**config.mk**
```make
export PLATFORM = ihp-sg13g2
export DESIGN_NAME = uart_fifo_port
export DESIGN_NICKNAME = d
export VERILOG_FILES = /design/src/rtl/uart_fifo_port.sv
export SDC_FILE = /design/constraint.sdc
export NUM_CORES = 1
export LEC_CHECK = 0
export ABC_CLOCK_PERIOD_IN_PS = 3200
export BUFFER_PORTS_ARGS = -buffer_cell sg13g2_buf_1
export CORE_ASPECT_RATIO = 1.1
export CORE_MARGIN = 20
export CORE_UTILIZATION = 28
export CTS_CLUSTER_SIZE = 6
export DETAILED_ROUTE_END_ITERATION = 6
export HOLD_SLACK_MARGIN = 0.02
export SLEW_MARGIN = 10
export SYNTH_ARGS = -nofsm -noshare
export SYNTH_HDL_FRONTEND = slang
export SYNTH_SLANG_ARGS = --single-unit
export TNS_END_PERCENT = 50
```
**constraint.sdc**
```tcl
create_clock -name clk -period 3.2 [get_ports clk]
set_clock_uncertainty 0.15 [all_clocks]
set_input_delay 0.48 -clock clk [delete_from_list [all_inputs] [get_ports clk]]
set_output_delay 0.48 -clock clk [all_outputs]
set_load 0.005 [all_outputs]
```
**src/rtl/uart_fifo_port.sv**
```systemverilog
`default_nettype none
// ============================================================================
//  Module   : uart_fifo_port
//  Brief    : UART transmitter/receiver with a FIFO on each side, configurable
//             word width, parity and stop bits. The bit divisor is CLK_FREQ/BAUD.
//  Revision : 1.0 - initial release
// ============================================================================
module uart_fifo_port #(
    parameter  int CLK_FREQ   = 90_000_000,
    parameter  int BAUD       = 1_152_000,
    parameter  int DATA_BITS  = 8,
    parameter  int PARITY     = 0,
    parameter  int STOP_BITS  = 1,
    parameter  int FIFO_DEPTH = 16,
    localparam int CW         = $clog2(FIFO_DEPTH) + 1
) (
    input  logic                 clk,
    input  logic                 rst,
    input  logic                 rxd,
    output logic                 txd,
    input  logic                 tx_valid,
    input  logic [DATA_BITS-1:0] tx_data,
    output logic                 tx_ready,
    output logic                 rx_valid,
    output logic [DATA_BITS-1:0] rx_data,
    input  logic                 rx_ready,
    output logic                 rx_parity_err,
    output logic                 rx_frame_err,
    output logic                 rx_overrun,
    input  logic                 ovr_clr,
    output logic [CW-1:0]        tx_count,
    output logic [CW-1:0]        rx_count
);

    localparam int DIV = CLK_FREQ / BAUD;
    localparam int AW  = $clog2(FIFO_DEPTH);
    localparam int TW  = $clog2(STOP_BITS * DIV + 1);
    localparam int BW  = $clog2(DATA_BITS);
    localparam int RW  = DATA_BITS + 2;

    localparam logic [TW-1:0] c_DIV_M1  = TW'(DIV - 1);
    localparam logic [TW-1:0] c_HALF_M1 = TW'(DIV / 2 - 1);
    localparam logic [TW-1:0] c_STOP_M1 = TW'(STOP_BITS * DIV - 1);
    localparam logic [BW-1:0] c_LAST    = BW'(DATA_BITS - 1);
    localparam logic [CW-1:0] c_FULL    = CW'(FIFO_DEPTH);

    typedef enum logic [2:0] {
        S_IDLE  = 3'd0,
        S_START = 3'd1,
        S_DATA  = 3'd2,
        S_PAR   = 3'd3,
        S_STOP  = 3'd4
    } state_t;

    // ------------------------------------------------------------------
    // TX FIFO
    // ------------------------------------------------------------------
    logic [DATA_BITS-1:0] r_tx_mem [FIFO_DEPTH];
    logic [AW-1:0]        r_tx_wp;
    logic [AW-1:0]        r_tx_rp;
    logic [CW-1:0]        r_tx_count;
    logic                 w_tx_push;
    logic                 w_tx_pop;
    logic [DATA_BITS-1:0] w_tx_head;
    logic                 w_tx_head_par;

    assign tx_ready      = (r_tx_count != c_FULL);
    assign tx_count      = r_tx_count;
    assign w_tx_push     = tx_valid && tx_ready;
    assign w_tx_head     = r_tx_mem[r_tx_rp];
    assign w_tx_head_par = (PARITY == 1) ? ~^w_tx_head : ^w_tx_head;

    // TX FIFO storage write
    always_ff @(posedge clk) begin
        if (w_tx_push) begin
            r_tx_mem[r_tx_wp] <= tx_data;
        end
    end

    // TX FIFO pointers and occupancy
    always_ff @(posedge clk) begin
        if (rst) begin
            r_tx_wp    <= '0;
            r_tx_rp    <= '0;
            r_tx_count <= '0;
        end else begin
            if (w_tx_push) r_tx_wp <= r_tx_wp + AW'(1);
            if (w_tx_pop)  r_tx_rp <= r_tx_rp + AW'(1);
            case ({w_tx_push, w_tx_pop})
                2'b10:   r_tx_count <= r_tx_count + CW'(1);
                2'b01:   r_tx_count <= r_tx_count - CW'(1);
                default: r_tx_count <= r_tx_count;
            endcase
        end
    end

    // ------------------------------------------------------------------
    // TX engine
    // ------------------------------------------------------------------
    state_t               r_tx_state, w_tx_state_nxt;
    logic [TW-1:0]        r_tx_cnt, w_tx_cnt_nxt;
    logic [BW-1:0]        r_tx_bit, w_tx_bit_nxt;
    logic [DATA_BITS-1:0] r_tx_shift, w_tx_shift_nxt;
    logic                 r_tx_par, w_tx_par_nxt;
    logic                 r_txd, w_txd_nxt;

    assign txd = r_txd;

    // TX state and datapath registers; txd comes straight from a flop
    always_ff @(posedge clk) begin
        if (rst) begin
            r_tx_state <= S_IDLE;
            r_tx_cnt   <= '0;
            r_tx_bit   <= '0;
            r_tx_shift <= '0;
            r_tx_par   <= 1'b0;
            r_txd      <= 1'b1;
        end else begin
            r_tx_state <= w_tx_state_nxt;
            r_tx_cnt   <= w_tx_cnt_nxt;
            r_tx_bit   <= w_tx_bit_nxt;
            r_tx_shift <= w_tx_shift_nxt;
            r_tx_par   <= w_tx_par_nxt;
            r_txd      <= w_txd_nxt;
        end
    end

    // TX next-state: the txd value for the next bit is decided here
    always_comb begin
        w_tx_state_nxt = r_tx_state;
        w_tx_cnt_nxt   = r_tx_cnt + TW'(1);
        w_tx_bit_nxt   = r_tx_bit;
        w_tx_shift_nxt = r_tx_shift;
        w_tx_par_nxt   = r_tx_par;
        w_txd_nxt      = r_txd;
        w_tx_pop       = 1'b0;
        case (r_tx_state)
            S_IDLE: begin
                w_tx_cnt_nxt = '0;
                w_txd_nxt    = 1'b1;
                if (r_tx_count != '0) begin
                    w_tx_pop       = 1'b1;
                    w_tx_shift_nxt = w_tx_head;
                    w_tx_par_nxt   = w_tx_head_par;
                    w_tx_state_nxt = S_START;
                    w_txd_nxt      = 1'b0;
                end
            end
            S_START: begin
                if (r_tx_cnt == c_DIV_M1) begin
                    w_tx_cnt_nxt   = '0;
                    w_tx_bit_nxt   = '0;
                    w_tx_state_nxt = S_DATA;
                    w_txd_nxt      = r_tx_shift[0];
                end
            end
            S_DATA: begin
                if (r_tx_cnt == c_DIV_M1) begin
                    w_tx_cnt_nxt = '0;
                    if (r_tx_bit == c_LAST) begin
                        if (PARITY != 0) begin
                            w_tx_state_nxt = S_PAR;
                            w_txd_nxt      = r_tx_par;
                        end else begin
                            w_tx_state_nxt = S_STOP;
                            w_txd_nxt      = 1'b1;
                        end
                    end else begin
                        w_tx_bit_nxt   = r_tx_bit + BW'(1);
                        w_tx_shift_nxt = r_tx_shift >> 1;
                        w_txd_nxt      = r_tx_shift[1];
                    end
                end
            end
            S_PAR: begin
                if (r_tx_cnt == c_DIV_M1) begin
                    w_tx_cnt_nxt   = '0;
                    w_tx_state_nxt = S_STOP;
                    w_txd_nxt      = 1'b1;
                end
            end
            S_STOP: begin
                if (r_tx_cnt == c_STOP_M1) begin
                    w_tx_cnt_nxt = '0;
                    // Chain straight into the next start bit when work is queued
                    if (r_tx_count != '0) begin
                        w_tx_pop       = 1'b1;
                        w_tx_shift_nxt = w_tx_head;
                        w_tx_par_nxt   = w_tx_head_par;
                        w_tx_state_nxt = S_START;
                        w_txd_nxt      = 1'b0;
                    end else begin
                        w_tx_state_nxt = S_IDLE;
                        w_txd_nxt      = 1'b1;
                    end
                end
            end
            default: begin
                w_tx_state_nxt = S_IDLE;
                w_tx_cnt_nxt   = '0;
                w_txd_nxt      = 1'b1;
            end
        endcase
    end

    // ------------------------------------------------------------------
    // RX synchroniser and engine
    // ------------------------------------------------------------------
    logic                 r_rx_s1, r_rx_s2, r_rx_s3;
    state_t               r_rx_state, w_rx_state_nxt;
    logic [TW-1:0]        r_rx_cnt, w_rx_cnt_nxt;
    logic [BW-1:0]        r_rx_bit, w_rx_bit_nxt;
    logic [DATA_BITS-1:0] r_rx_shift, w_rx_shift_nxt;
    logic                 r_rx_par, w_rx_par_nxt;
    logic                 w_rx_push;
    logic [RW-1:0]        w_rx_word;
    logic                 w_rx_exp_par;

    assign w_rx_exp_par = (PARITY == 1) ? ~^r_rx_shift : ^r_rx_shift;

    // Two-flop synchroniser plus a delayed copy for falling-edge detection
    always_ff @(posedge clk) begin
        if (rst) begin
            r_rx_s1 <= 1'b1;
            r_rx_s2 <= 1'b1;
            r_rx_s3 <= 1'b1;
        end else begin
            r_rx_s1 <= rxd;
            r_rx_s2 <= r_rx_s1;
            r_rx_s3 <= r_rx_s2;
        end
    end

    // RX state and datapath registers
    always_ff @(posedge clk) begin
        if (rst) begin
            r_rx_state <= S_IDLE;
            r_rx_cnt   <= '0;
            r_rx_bit   <= '0;
            r_rx_shift <= '0;
            r_rx_par   <= 1'b0;
        end else begin
            r_rx_state <= w_rx_state_nxt;
            r_rx_cnt   <= w_rx_cnt_nxt;
            r_rx_bit   <= w_rx_bit_nxt;
            r_rx_shift <= w_rx_shift_nxt;
            r_rx_par   <= w_rx_par_nxt;
        end
    end

    // RX next-state: sample at the start-bit midpoint, then every DIV cycles
    always_comb begin
        w_rx_state_nxt = r_rx_state;
        w_rx_cnt_nxt   = r_rx_cnt + TW'(1);
        w_rx_bit_nxt   = r_rx_bit;
        w_rx_shift_nxt = r_rx_shift;
        w_rx_par_nxt   = r_rx_par;
        w_rx_push      = 1'b0;
        w_rx_word      = {1'b0, 1'b0, r_rx_shift};
        case (r_rx_state)
            S_IDLE: begin
                w_rx_cnt_nxt = '0;
                if (r_rx_s3 && !r_rx_s2) begin
                    w_rx_state_nxt = S_START;
                end
            end
            S_START: begin
                if (r_rx_cnt == c_HALF_M1) begin
                    w_rx_cnt_nxt = '0;
                    w_rx_bit_nxt = '0;
                    // A line already back high is a glitch, not a start bit
                    w_rx_state_nxt = r_rx_s2 ? S_IDLE : S_DATA;
                end
            end
            S_DATA: begin
                if (r_rx_cnt == c_DIV_M1) begin
                    w_rx_cnt_nxt   = '0;
                    w_rx_shift_nxt = {r_rx_s2, r_rx_shift[DATA_BITS-1:1]};
                    if (r_rx_bit == c_LAST) begin
                        w_rx_state_nxt = (PARITY != 0) ? S_PAR : S_STOP;
                    end else begin
                        w_rx_bit_nxt = r_rx_bit + BW'(1);
                    end
                end
            end
            S_PAR: begin
                if (r_rx_cnt == c_DIV_M1) begin
                    w_rx_cnt_nxt   = '0;
                    w_rx_par_nxt   = r_rx_s2;
                    w_rx_state_nxt = S_STOP;
                end
            end
            S_STOP: begin
                if (r_rx_cnt == c_DIV_M1) begin
                    w_rx_cnt_nxt   = '0;
                    w_rx_push      = 1'b1;
                    w_rx_word      = {!r_rx_s2,
                                      (PARITY != 0) && (r_rx_par != w_rx_exp_par),
                                      r_rx_shift};
                    w_rx_state_nxt = S_IDLE;
                end
            end
            default: begin
                w_rx_state_nxt = S_IDLE;
                w_rx_cnt_nxt   = '0;
            end
        endcase
    end

    // ------------------------------------------------------------------
    // RX FIFO: entry = {frame_err, parity_err, data}
    // ------------------------------------------------------------------
    logic [RW-1:0] r_rx_mem [FIFO_DEPTH];
    logic [AW-1:0] r_rx_wp;
    logic [AW-1:0] r_rx_rp;
    logic [CW-1:0] r_rx_count;
    logic          r_rx_ovr;
    logic          w_rx_full;
    logic          w_rx_pop;
    logic          w_rx_wr;
    logic          w_rx_ovr_evt;
    logic [RW-1:0] w_rx_head;

    assign w_rx_full    = (r_rx_count == c_FULL);
    assign w_rx_pop     = rx_valid && rx_ready;
    assign w_rx_wr      = w_rx_push && (!w_rx_full || w_rx_pop);
    assign w_rx_ovr_evt = w_rx_push && w_rx_full && !w_rx_pop;
    assign w_rx_head    = r_rx_mem[r_rx_rp];

    assign rx_valid      = (r_rx_count != '0);
    assign rx_data       = rx_valid ? w_rx_head[DATA_BITS-1:0] : '0;
    assign rx_parity_err = rx_valid && w_rx_head[DATA_BITS];
    assign rx_frame_err  = rx_valid && w_rx_head[DATA_BITS+1];
    assign rx_overrun    = r_rx_ovr;
    assign rx_count      = r_rx_count;

    // RX FIFO storage write
    always_ff @(posedge clk) begin
        if (w_rx_wr) begin
            r_rx_mem[r_rx_wp] <= w_rx_word;
        end
    end

    // RX FIFO pointers, occupancy and sticky overrun (set beats clear)
    always_ff @(posedge clk) begin
        if (rst) begin
            r_rx_wp    <= '0;
            r_rx_rp    <= '0;
            r_rx_count <= '0;
            r_rx_ovr   <= 1'b0;
        end else begin
            if (w_rx_wr)  r_rx_wp <= r_rx_wp + AW'(1);
            if (w_rx_pop) r_rx_rp <= r_rx_rp + AW'(1);
            case ({w_rx_wr, w_rx_pop})
                2'b10:   r_rx_count <= r_rx_count + CW'(1);
                2'b01:   r_rx_count <= r_rx_count - CW'(1);
                default: r_rx_count <= r_rx_count;
            endcase
            if (w_rx_ovr_evt) begin
                r_rx_ovr <= 1'b1;
            end else if (ovr_clr) begin
                r_rx_ovr <= 1'b0;
            end
        end
    end

endmodule
`default_nettype wire

```
# Word-level counts from Yosys, hierarchy flattened
# Memory sizes are Yosys's and may differ from the RTL's. A register that Yosys moved wholly into a read port is not among the register bits.
# Index checks and enable logic that the tools add are counted.
# totals
reg_bits	73
ram_bits	288
in_bits	14
out_inout_bits	24
word_cells	158
mem_count	2
# mem_list
name	words	word_bits	rd	rd_ports_with_merged_regs	wr	line_no	text
r_rx_mem	16	10	1	1	1	313	logic [RW-1:0] r_rx_mem [FIFO_DEPTH];
r_tx_mem	16	8	1	1	1	58	logic [DATA_BITS-1:0] r_tx_mem [FIFO_DEPTH];
# classes
add_sub_neg	12
eq_ne	33
muxes	59
n_bitwise	1
reduce_logical	32
# ops
cell	n
$mux 3	18
$mux 8	5
$pmux 3 s5	2
$ne 2x2->1 const B	14
$pmux 8 s3	1
$mux 10	2
$pmux 5 s2	2
$mux 1	17
$add 4x1->4 const B	4
$mux 4	4
$reduce_and 4->1	4
$add 7x1->7 const B	2
$eq 7x7->1 const B	2
$mux 7	2
$pmux 7 s2	1
$eq 3x2->1 const B	4
$eq 3x3->1 const B	4
$pmux 3 s2	2
$reduce_and 6->1	2
$add 5x1->5 const B	2
$reduce_bool 2->1	5
$reduce_bool 5->1	2
$sub 5x1->5 const B	2
$logic_and 1x1->1	8
18 further kinds	26

# Depth between registers and ports, before layout
# Gate-level depths: netlist (run 1).
# depth
depth_word	6
mapped_depth	10
depth_no_buf	6

# Least setup slack after synthesis (run 1)
# No wires, ideal clock.
# synth_timing
path_type	reg-to-output
start	register (tool-made name)
end	output rx_data[0]
t_arrival_ns	1.217
required_ns	2.570
path_slack_ns	1.353
path_stages_with_launch	6
n_path_buf	2
cell_sequence	dfrbpq_1 -> buf_1 -> buf_2 -> mux4_1 -> mux4_1 -> nor2b_1
# synth_lines
item	line_no	text
to (decl)	25	output logic [DATA_BITS-1:0] rx_data,

==> key figures, run 1 <==
Finish
  – Fraction of layout cells with a size suffix above 1: 6.09%
  – Reg area: 0.0173 sq mm
  – Layout fillers: 6550
  – Layout area overhead: 20.2%
  – Antenna diodes: 0
  – Final nets: 1734
  – Multi-input logic area: 0.0119 sq mm

Power
  – Lkg Pwr: 4630 nW
  – Power per cell area: 369 mW/mm^2
  – VDD IR max: 8080 uV

STA
  – Highest clock rate: 0.404 GHz
  – Max transition margin: 72.0%
  – RSZ-0062 raised after global routing: false
  – Crit path time final: 2.48 ns
  – Period Utilization, post-route: 77.4%
  – Final setup fails: 0
  – Count of pins over their slew limit: 0
  – Final setup TNS: 0 ns
  – Fin. Hold Viols: 0
  – Max-fanout violation count: 1
  – Worst Tran Pin Value: 0.703 ns
  – Fin worst setup slack: 0.724 ns

Die
  – Core ar.: 0.107 sq mm
  – Die area: 0.137 sq mm
  – Die height: 386 microns
  – Ports: 38
  – Die W: 354 microns
  – # Taps: 0
  – Initial Util: 28.5%
  – Rows: 90

Route
  – Highest routed layer: Metal4
  – Total number of vias: 10211
  – Initial DRC count: 422
  – DRC: 0
  – Metal3 routed WL: 24100 microns
  – Drt pass-1 iters: 5
  – Wl on Metal2: 27400 microns
  – Metal4 WL post-DR: 403 microns
  – Vias/cell: 5.92
  – Routed WL per cell: 30.1 microns
  – Antenna viol nets, final: 0
  – Drt total wl: 51900 microns

Run
  – Max cap viols: 0

Global routing
  – First-pass GRT wire length: 80400 microns
  – Initial antenna violation count: 0
  – Largest net degree at the start of global routing: 17
  – Global-route usage over all layers: 4.97%
  – Total grt overflow: 0
  – Vias in the first global route: 11244

Setup path
  – Crit path DAT: 1.85 ns
  – Critical path peak fanout: 8
  – CP Capture Type: output port
  – Crit path kind: flop to output port
  – Setup crit start kind: flop
  – Critical Path RT: 2.57 ns

Logic synthesis
  – Post-synthesis register bit count: 353
  – Cell variety after synth: 38
  – Synth Flop Type: dfrbpq_1
  – Sequential share of the synthesized area: 56.9%
  – Yosys warnings: 1
  – Syn Inst Count: 1277
  – Post-Syn Area per Cell: 23.8 sq um
  – Mapped cell area: 0.0304 sq mm

Clocking
  – PostCTS Resize Cnt: 0
  – Buffer count from post-CTS setup fixing: 0
  – CTS tree: done
  – CTS Root Buffer Type: buf_16
  – CTS Hold Bufs: 0
  – Clock Latency Late Sink: 0.31 ns
  – Reg clk slew, reported paths: 0.02 ns
  – Clock buffer depth: 3
  – H-tree Lvls: 4
  – CTS Sinks: 353
  – Num CTS Buffers: 76

Min path
  – Worst min path class: flop to flop

Place
  – IO Port Bufs: 36
  – Pre-CTS setup slack: 0.994 ns
  – DP HPWL: 38300 microns
  – GP Congestion: 0.491

Run status
  – Status: finished with violations
  – Failing checks: fanout limit
## worst max-delay path, cell delays in order (launching register included)
cell      delay, ns
dfrbpq_1       0.33
buf_2          0.28
buf_1          0.28
mux4_1         0.29
mux4_1         0.19
nor2b_1        0.08
buf_1          0.08
## layout by cell type, fill, tap and decap left out, types with 21 or more instances in the layout
| cell type | n |
|---|---|
| a21oi_1 | 34 |
| buf_1 | 138 |
| buf_16 | 81 |
| dfrbpq_1 | 353 |
| inv_1 | 22 |
| mux2_1 | 275 |
| mux4_1 | 71 |
| nand2_1 | 66 |
| nand3_1 | 24 |
| nor2_1 | 69 |
| nor2b_1 | 28 |
| o21ai_1 | 32 |
| tiehi | 353 |
| xor2_1 | 21 |
## cell usage after synthesis (4+ instances only)
library cell,number,area [sq um]
a21oi_1,34,308
a221oi_1,10,145
a22oi_1,18,195
and2_1,7,63.5
and3_1,4,50.8
buf_1,87,631
buf_2,28,254
buf_4,10,145
buf_8,4,94.3
dfrbpq_1,353,17300
inv_1,21,114
mux2_1,275,4990
mux4_1,71,2710
nand2_1,66,479
nand2b_1,19,172
nand3_1,24,218
nand3b_1,9,114
nand4_1,8,87.1
nor2_1,69,501
nor2b_1,28,254
nor3_1,17,154
nor3_2,6,98.0
nor4_1,11,120
nor4_2,5,109
o21ai_1,32,290
or2_1,4,36.3
or4_1,5,72.6
xnor2_1,16,232
xor2_1,21,305
## stage by stage
step / utilization (%) / area [sq um] / power, mW / cells / hold slack, ns
detailed placement: 30.8 / 32900 / 8.32 / 1642 / 0.123
CTS: 34.2 / 36600 / 13.5 / 1724 / 0.127
finish: 34.2 / 36600 / 13.5 / 1724 / 0.129
floorplan: - / 33000 / 7.90 / 1629 / 0.112
global route: 34.2 / 36600 / 13.9 / 1724 / 0.137
global placement: 30.8 / 32900 / 8.29 / 1642 / 0.118
## per-layer routing
metal | global-route usage, % | up-vias
Metal5 | 0 | -
Metal4 | 0.0185 | 0
Metal3 | 8.45 | 62
Metal2 | 11.7 | 4704
Metal1 | - | 5445
## worst paths after layout
check,startpoint,to,slack [ns],cells after the start
max,flop,rx_data[2],0.72,6
min reg2reg,r_rx_s1$_SDFF_PP1_,r_rx_s2$_SDFF_PP1_,0.13,1
max reg2reg,r_rx_cnt[0]$_SDFF_PP0_,r_rx_mem[1][5]$_DFFE_PP_,0.98,8
min,r_rx_s1$_SDFF_PP1_,r_rx_s2$_SDFF_PP1_,0.13,1
## cell type report
cell class	instances	share of cell area, %
clock buffers	81	10.1
clock inverters	1	0.0149
inverters	21	0.313
multi-input cells	772	32.5
flip-flops and latches	353	47.3
tie cells	354	7.03
repair buffers	142	2.84
## flip-flops by register name, summed over array words and instances, names as in the netlist, named ones only
name / flops
r_rx_mem: 144
r_tx_mem: 128
r_rx_shift: 8
r_tx_shift: 8
r_rx_cnt: 7
r_tx_cnt: 7
rx_count: 5
tx_count: 5
r_rx_rp: 4
r_rx_wp: 4
r_tx_rp: 4
r_tx_wp: 4
r_rx_bit: 3
r_rx_state: 3
r_tx_bit: 3
r_tx_state: 3
r_rx_s1: 1
r_rx_s2: 1
r_rx_s3: 1
rx_overrun: 1
txd: 1
## cells by family (layout without fill, tap and decap cells)
| group | after synthesis | in the layout | share of synthesized area [%] |
|---|---|---|---|
| flops | 353 | 353 | 56.9 |
| mux | 346 | 346 | 25.3 |
| simple gates | 291 | 291 | 8.68 |
| buf+inv | 150 | 245 | 4.08 |
| compound gates | 98 | 98 | 3.27 |
| xor+xnor | 37 | 37 | 1.77 |
| other cells | 2 | 354 | 0.0477 |
## where the power goes
part / internal [mW] / total (mW) / switching (mW)
logic: 0.788 / 1.55 / 0.762
clock network: 3.67 / 5.20 / 1.53
registers: 6.52 / 6.72 / 0.205
No activity file was read; power rests on OpenSTA's default activity.
==> run 2, diff against run 1 <==
ABC_CLOCK_PERIOD_IN_PS = 2000   (was 3200)
clock period = 2 ns   (was 3.2 ns; I/O delays follow)
==> key figures, run 2 (same netlist as run 1, synthesis figures left out) <==
STA
  – Final setup fails: 0
  – Worst Tran Pin Value: 0.580 ns
  – Crit path time final: 1.95 ns
  – Count of pins over their slew limit: 0
  – RSZ-0062 raised after global routing: true
  – WHS: 0.0614 ns
  – Fin worst setup slack: 0.0535 ns
  – Fin. Hold Viols: 0
  – Highest clock rate: 0.514 GHz
  – Max-fanout violation count: 1
  – Max transition margin: 76.9%
  – Period Utilization, post-route: 97.3%

Setup path
  – Flop-to-flop setup slack: 0.10 ns
  – Critical path peak fanout: 7
  – Worst path max stage delay: 0.28 ns
  – Most common cell on crit path: mux4_1
  – Critical path's slowest cell: mux4_1
  – CP endpoint: rx_data[0]
  – Crit path DAT: 1.50 ns
  – RR Endpoint: r_rx_mem[9][7]$_DFFE_PP_
  – Critical Path RT: 1.55 ns
  – Reg2reg start: r_rx_cnt[0]$_SDFF_PP0_
  – CP Capture Type: output port
  – Crit path kind: flop to output port
  – Cell Chain, Critical Path: buf_8, buf_2, mux4_1, mux4_1, nor2b_1, buf_1
  – FF-to-FF path depth: 8
  – Setup crit start kind: flop

Finish
  – Number of flip-flops under the largest register name: 144
  – Final Util: 34.7%
  – Leading registers by flop count: r_rx_mem (144), r_tx_mem (128)
  – Antenna diodes: 0
  – Layout area overhead: 21.9%
  – Layout fillers: 6556
  – Fraction of layout cells with a size suffix above 1: 8.44%
  – Commonest non-fill, non-tap cell in the layout: tiehi
  – Final nets: 1764
  – Design area: 0.0371 sq mm
  – Largest register by flop count: r_rx_mem
  – Most frequent cells in the layout: tiehi, dfrbpq_1, mux2_1

Route
  – Drt pass-1 iters: 4
  – Drt total wl: 51600 microns
  – Routed WL per cell: 29.4 microns
  – Antenna viol nets, final: 0
  – DRC: 0
  – Initial DRC count: 382
  – Vias/cell: 5.87
  – Total number of vias: 10297

Clocking
  – CTS Sinks: 353
  – Clock buffer depth: 3
  – Buffer count from post-CTS setup fixing: 0
  – Reg clk slew, reported paths: 0.02 ns
  – CTS Root Buffer Type: buf_16
  – Num CTS Buffers: 76
  – H-tree Lvls: 4
  – CTS tree: done
  – Clock Latency Late Sink: 0.31 ns

Min path
  – Worst min path class: input pin to flop

Power
  – Power per cell area: 584 mW/mm^2
  – Total power: 21.7 mW
  – VDD IR max: 10600 uV
  – Lkg Pwr: 4600 nW

Global routing
  – Initial antenna violation count: 0
  – Largest net degree at the start of global routing: 17
  – Global-route usage over all layers: 4.90%
  – Vias in the first global route: 11291
  – Total grt overflow: 0
  – First-pass GRT wire length: 79700 microns

Die
  – Die height: 386 microns
  – Initial Util: 28.5%
  – Rows: 90
  – # Taps: 0
  – Die area: 0.137 sq mm
  – Ports: 38
  – Die W: 354 microns
  – Core ar.: 0.107 sq mm

Place
  – IO Port Bufs: 36
  – DP Area: 0.0334 sq mm
  – Pre-CTS setup slack: 0.0892 ns
  – GP Congestion: 0.491
  – DP HPWL: 38900 microns

Run status
  – Status: finished with violations
  – Failing checks: fanout limit

Run
  – Max cap viols: 0
run 2: cell type report:
class                      count  area, sq um  area share (%)
inverter                      21          114           0.308
sequential                   353        17300            46.7
multi-input combinational    772        11900            32.0
clock inverter                 1         5.44          0.0147
clock buffer                  81         3670            9.91
tie                          354         2570            6.93
timing repair buffer         172         1540            4.15
run 2: how the worst min path moves through the flow:
| stage | endpoint | depth (start not counted) | from |
|---|---|---|---|
| finish | r_tx_mem[12][2]$_DFFE_PP_ | 2 | tx_data[2] |
| global placement | r_rx_s2$_SDFF_PP1_ | 1 | r_rx_s1$_SDFF_PP1_ |
| detailed placement | r_rx_s2$_SDFF_PP1_ | 1 | r_rx_s1$_SDFF_PP1_ |
| CTS | r_tx_mem[12][2]$_DFFE_PP_ | 2 | tx_data[2] |
| global route | rx_overrun$_SDFFE_PP0P_ | 4 | ovr_clr |
| floorplan | r_rx_mem[8][9]$_DFFE_PP_ | 2 | r_rx_mem[8][9]$_DFFE_PP_ |
run 2: critical path, delay by kind of cell (launching register included):
kind / cells / cell delay [ns]
flops: 1 / 0.26
simple gates: 1 / 0.08
mux: 2 / 0.49
buf+inv: 3 / 0.35
run 2: routing by layer:
layer   share of wire (%)  wire [microns]  GRT usage [%]  up-vias
Metal5                  0               0              0        -
Metal1                  -               -              -     5506
Metal3                 46           23600           8.28       99
Metal2                 53           27600           11.6     4692
Metal4               0.78             404              0        0
run 2: repair_timing:
action / 4_1_cts / 5_1_grt
setup endpoints to repair: 8 / 13
hold buffers: 1 / 0
pin swaps: 0 / 0
hold endpoints to repair: 1 / 0
resized for setup: 1 / 2
gates cloned: 0 / 0
run 2: metrics by stage:
stage                     TNS (ns)  instances
after floorplan                  0       1629
after global placement           0       1671
after detailed placement         0       1671
after CTS                        0       1754
after global routing       -0.0671       1754
final                            0       1754
run 2: power by group:
| group | switching (mW) | total [mW] | internal, mW |
|---|---|---|---|
| registers | 0.319 | 10.7 | 10.4 |
| clock network | 2.43 | 8.30 | 5.87 |
| logic | 1.26 | 2.61 | 1.35 |
| total | 4.01 | 21.7 | 17.6 |
==> run 3, diff against run 2 <==
--- a/constraint.sdc
+++ b/constraint.sdc
@@ -4,2 +4,2 @@
 set_output_delay 0.3 -clock clk [all_outputs]
-set_load 0.005 [all_outputs]
+set_load 0.02 [all_outputs]
==> key figures, run 3 (same netlist as run 1, synthesis figures left out) <==
Power
  – VDD IR max: 7520 uV
  – Power per cell area: 584 mW/mm^2
  – Lkg Pwr: 4600 nW

Setup path
  – Crit path kind: flop to output port
  – Critical path's slowest cell: mux4_1
  – Buf+Inv Stages, Crit Path: 4
  – Cell Chain, Critical Path: buf_16, buf_1, buf_1, mux4_1, mux4_1, nor2b_1, buf_1
  – Worst path max stage delay: 0.27 ns
  – Critical Path RT: 1.55 ns
  – CP Capture Type: output port
  – Crit path DAT: 1.46 ns
  – CP top delay family: multiplexers
  – Critical path peak fanout: 6
  – Setup crit start kind: flop
  – Most common cell on crit path: buf_1

Clocking
  – CTS Root Buffer Type: buf_16
  – Clock Latency Late Sink: 0.31 ns
  – Num CTS Buffers: 76
  – Reg clk slew, reported paths: 0.02 ns
  – CTS tree: done
  – CTS Sinks: 353
  – H-tree Lvls: 4
  – Clock buffer depth: 3

Die
  – Die W: 354 microns
  – Die height: 386 microns
  – Core ar.: 0.107 sq mm
  – # Taps: 0
  – Die area: 0.137 sq mm
  – Ports: 38
  – Rows: 90
  – Initial Util: 28.5%

STA
  – RSZ-0062 raised after global routing: false
  – WHS: 0.0600 ns
  – Highest clock rate: 0.523 GHz
  – Worst Tran Pin Value: 0.594 ns
  – Max transition margin: 76.3%
  – Count of pins over their slew limit: 0
  – Crit path time final: 1.91 ns
  – Period Utilization, post-route: 95.6%
  – Fin worst setup slack: 0.0887 ns
  – Fin. Hold Viols: 0
  – Final setup fails: 0
  – Max-fanout violation count: 1

Route
  – DRC: 0
  – Drt total wl: 51900 microns
  – Wl on Metal2: 27200 microns
  – Routed WL per cell: 29.5 microns
  – Metal3 routed WL: 23700 microns
  – Metal4 WL post-DR: 918 microns
  – Drt pass-1 iters: 4
  – Antenna viol nets, final: 0
  – Vias/cell: 5.90
  – Initial DRC count: 484
  – Total number of vias: 10355

Global routing
  – Largest net degree at the start of global routing: 17
  – First-pass GRT wire length: 80700 microns
  – Initial antenna violation count: 0
  – Global-route usage over all layers: 4.96%
  – Total grt overflow: 0
  – Vias in the first global route: 11415

Finish
  – Antenna diodes: 0
  – Commonest non-fill, non-tap cell in the layout: tiehi
  – Final nets: 1766
  – Layout area overhead: 22.2%
  – Design area: 0.0372 sq mm
  – Multi-input logic area: 0.0119 sq mm
  – Most frequent cells in the layout: tiehi, dfrbpq_1, mux2_1
  – Leading registers by flop count: r_rx_mem (144), r_tx_mem (128)
  – Layout fillers: 6522
  – Largest register by flop count: r_rx_mem
  – Number of flip-flops under the largest register name: 144
  – Reg area: 0.0173 sq mm
  – Fraction of layout cells with a size suffix above 1: 8.49%

Place
  – IO Port Bufs: 36
  – GP Congestion: 0.502
  – Pre-CTS setup slack: 0.102 ns
  – DP HPWL: 38400 microns
  – DP Area: 0.0334 sq mm

Run status
  – Failing checks: fanout limit
  – Status: finished with violations

Min path
  – Worst min path class: input pin to flop

Run
  – Max cap viols: 0
## run 3: layer usage
layer / part of all wire, % / track usage [%] / vias to the layer above
Metal1: - / - / 5515
Metal2: 52 / 11.8 / 4706
Metal3: 46 / 8.34 / 134
Metal4: 1.8 / 0.0525 / 0
Metal5: 0 / 0 / -
## run 3: layout make-up
class	count	share of cell area [%]
sequential	353	46.5
multi-input combinational	772	32.0
clock buffer	81	9.88
tie	354	6.91
timing repair buffer	174	4.38
inverter	21	0.308
clock inverter	1	0.0146
## run 3: path summary, 6_finish.rpt
path,start,endpoint,slack (ns),cells past startpoint
worst max-delay path,flop,rx_data[0],0.09,7
worst min-delay path,tx_data[2],r_tx_mem[8][2]$_DFFE_PP_,0.06,2
worst max register to register,r_rx_cnt[0]$_SDFF_PP0_,r_rx_mem[6][1]$_DFFE_PP_,0.10,7
worst min register to register,r_rx_s3$_SDFF_PP1_,r_rx_state[0]$_SDFFE_PP0P_,0.12,2
## run 3: metrics by stage
step / util, % / TNS (ns) / power (mW) / std cells
final: 34.8 / 0 / 21.7 / 1756
after global routing: 34.8 / 0 / 22.4 / 1756
after CTS: 34.7 / -0.00718 / 21.8 / 1755
after detailed placement: 31.2 / 0 / 13.4 / 1671
after global placement: 31.2 / 0 / 13.4 / 1671
after floorplan: - / 0 / 12.7 / 1629
## run 3: power breakdown
part | switching [mW] | internal, mW | total, mW
Clock | 2.44 | 5.87 | 8.31
Sequential | 0.309 | 10.4 | 10.7
Combinational | 1.34 | 1.32 | 2.67
Total | 4.10 | 17.6 | 21.7
## run 3: repair_timing
action,in CTS,in global routing
setup endpoints to repair,9,22
hold buffers,1,0
gates cloned,0,0
gates resized for setup,1,9
endpoints found under the hold margin,1,0
setup buffers,1,1
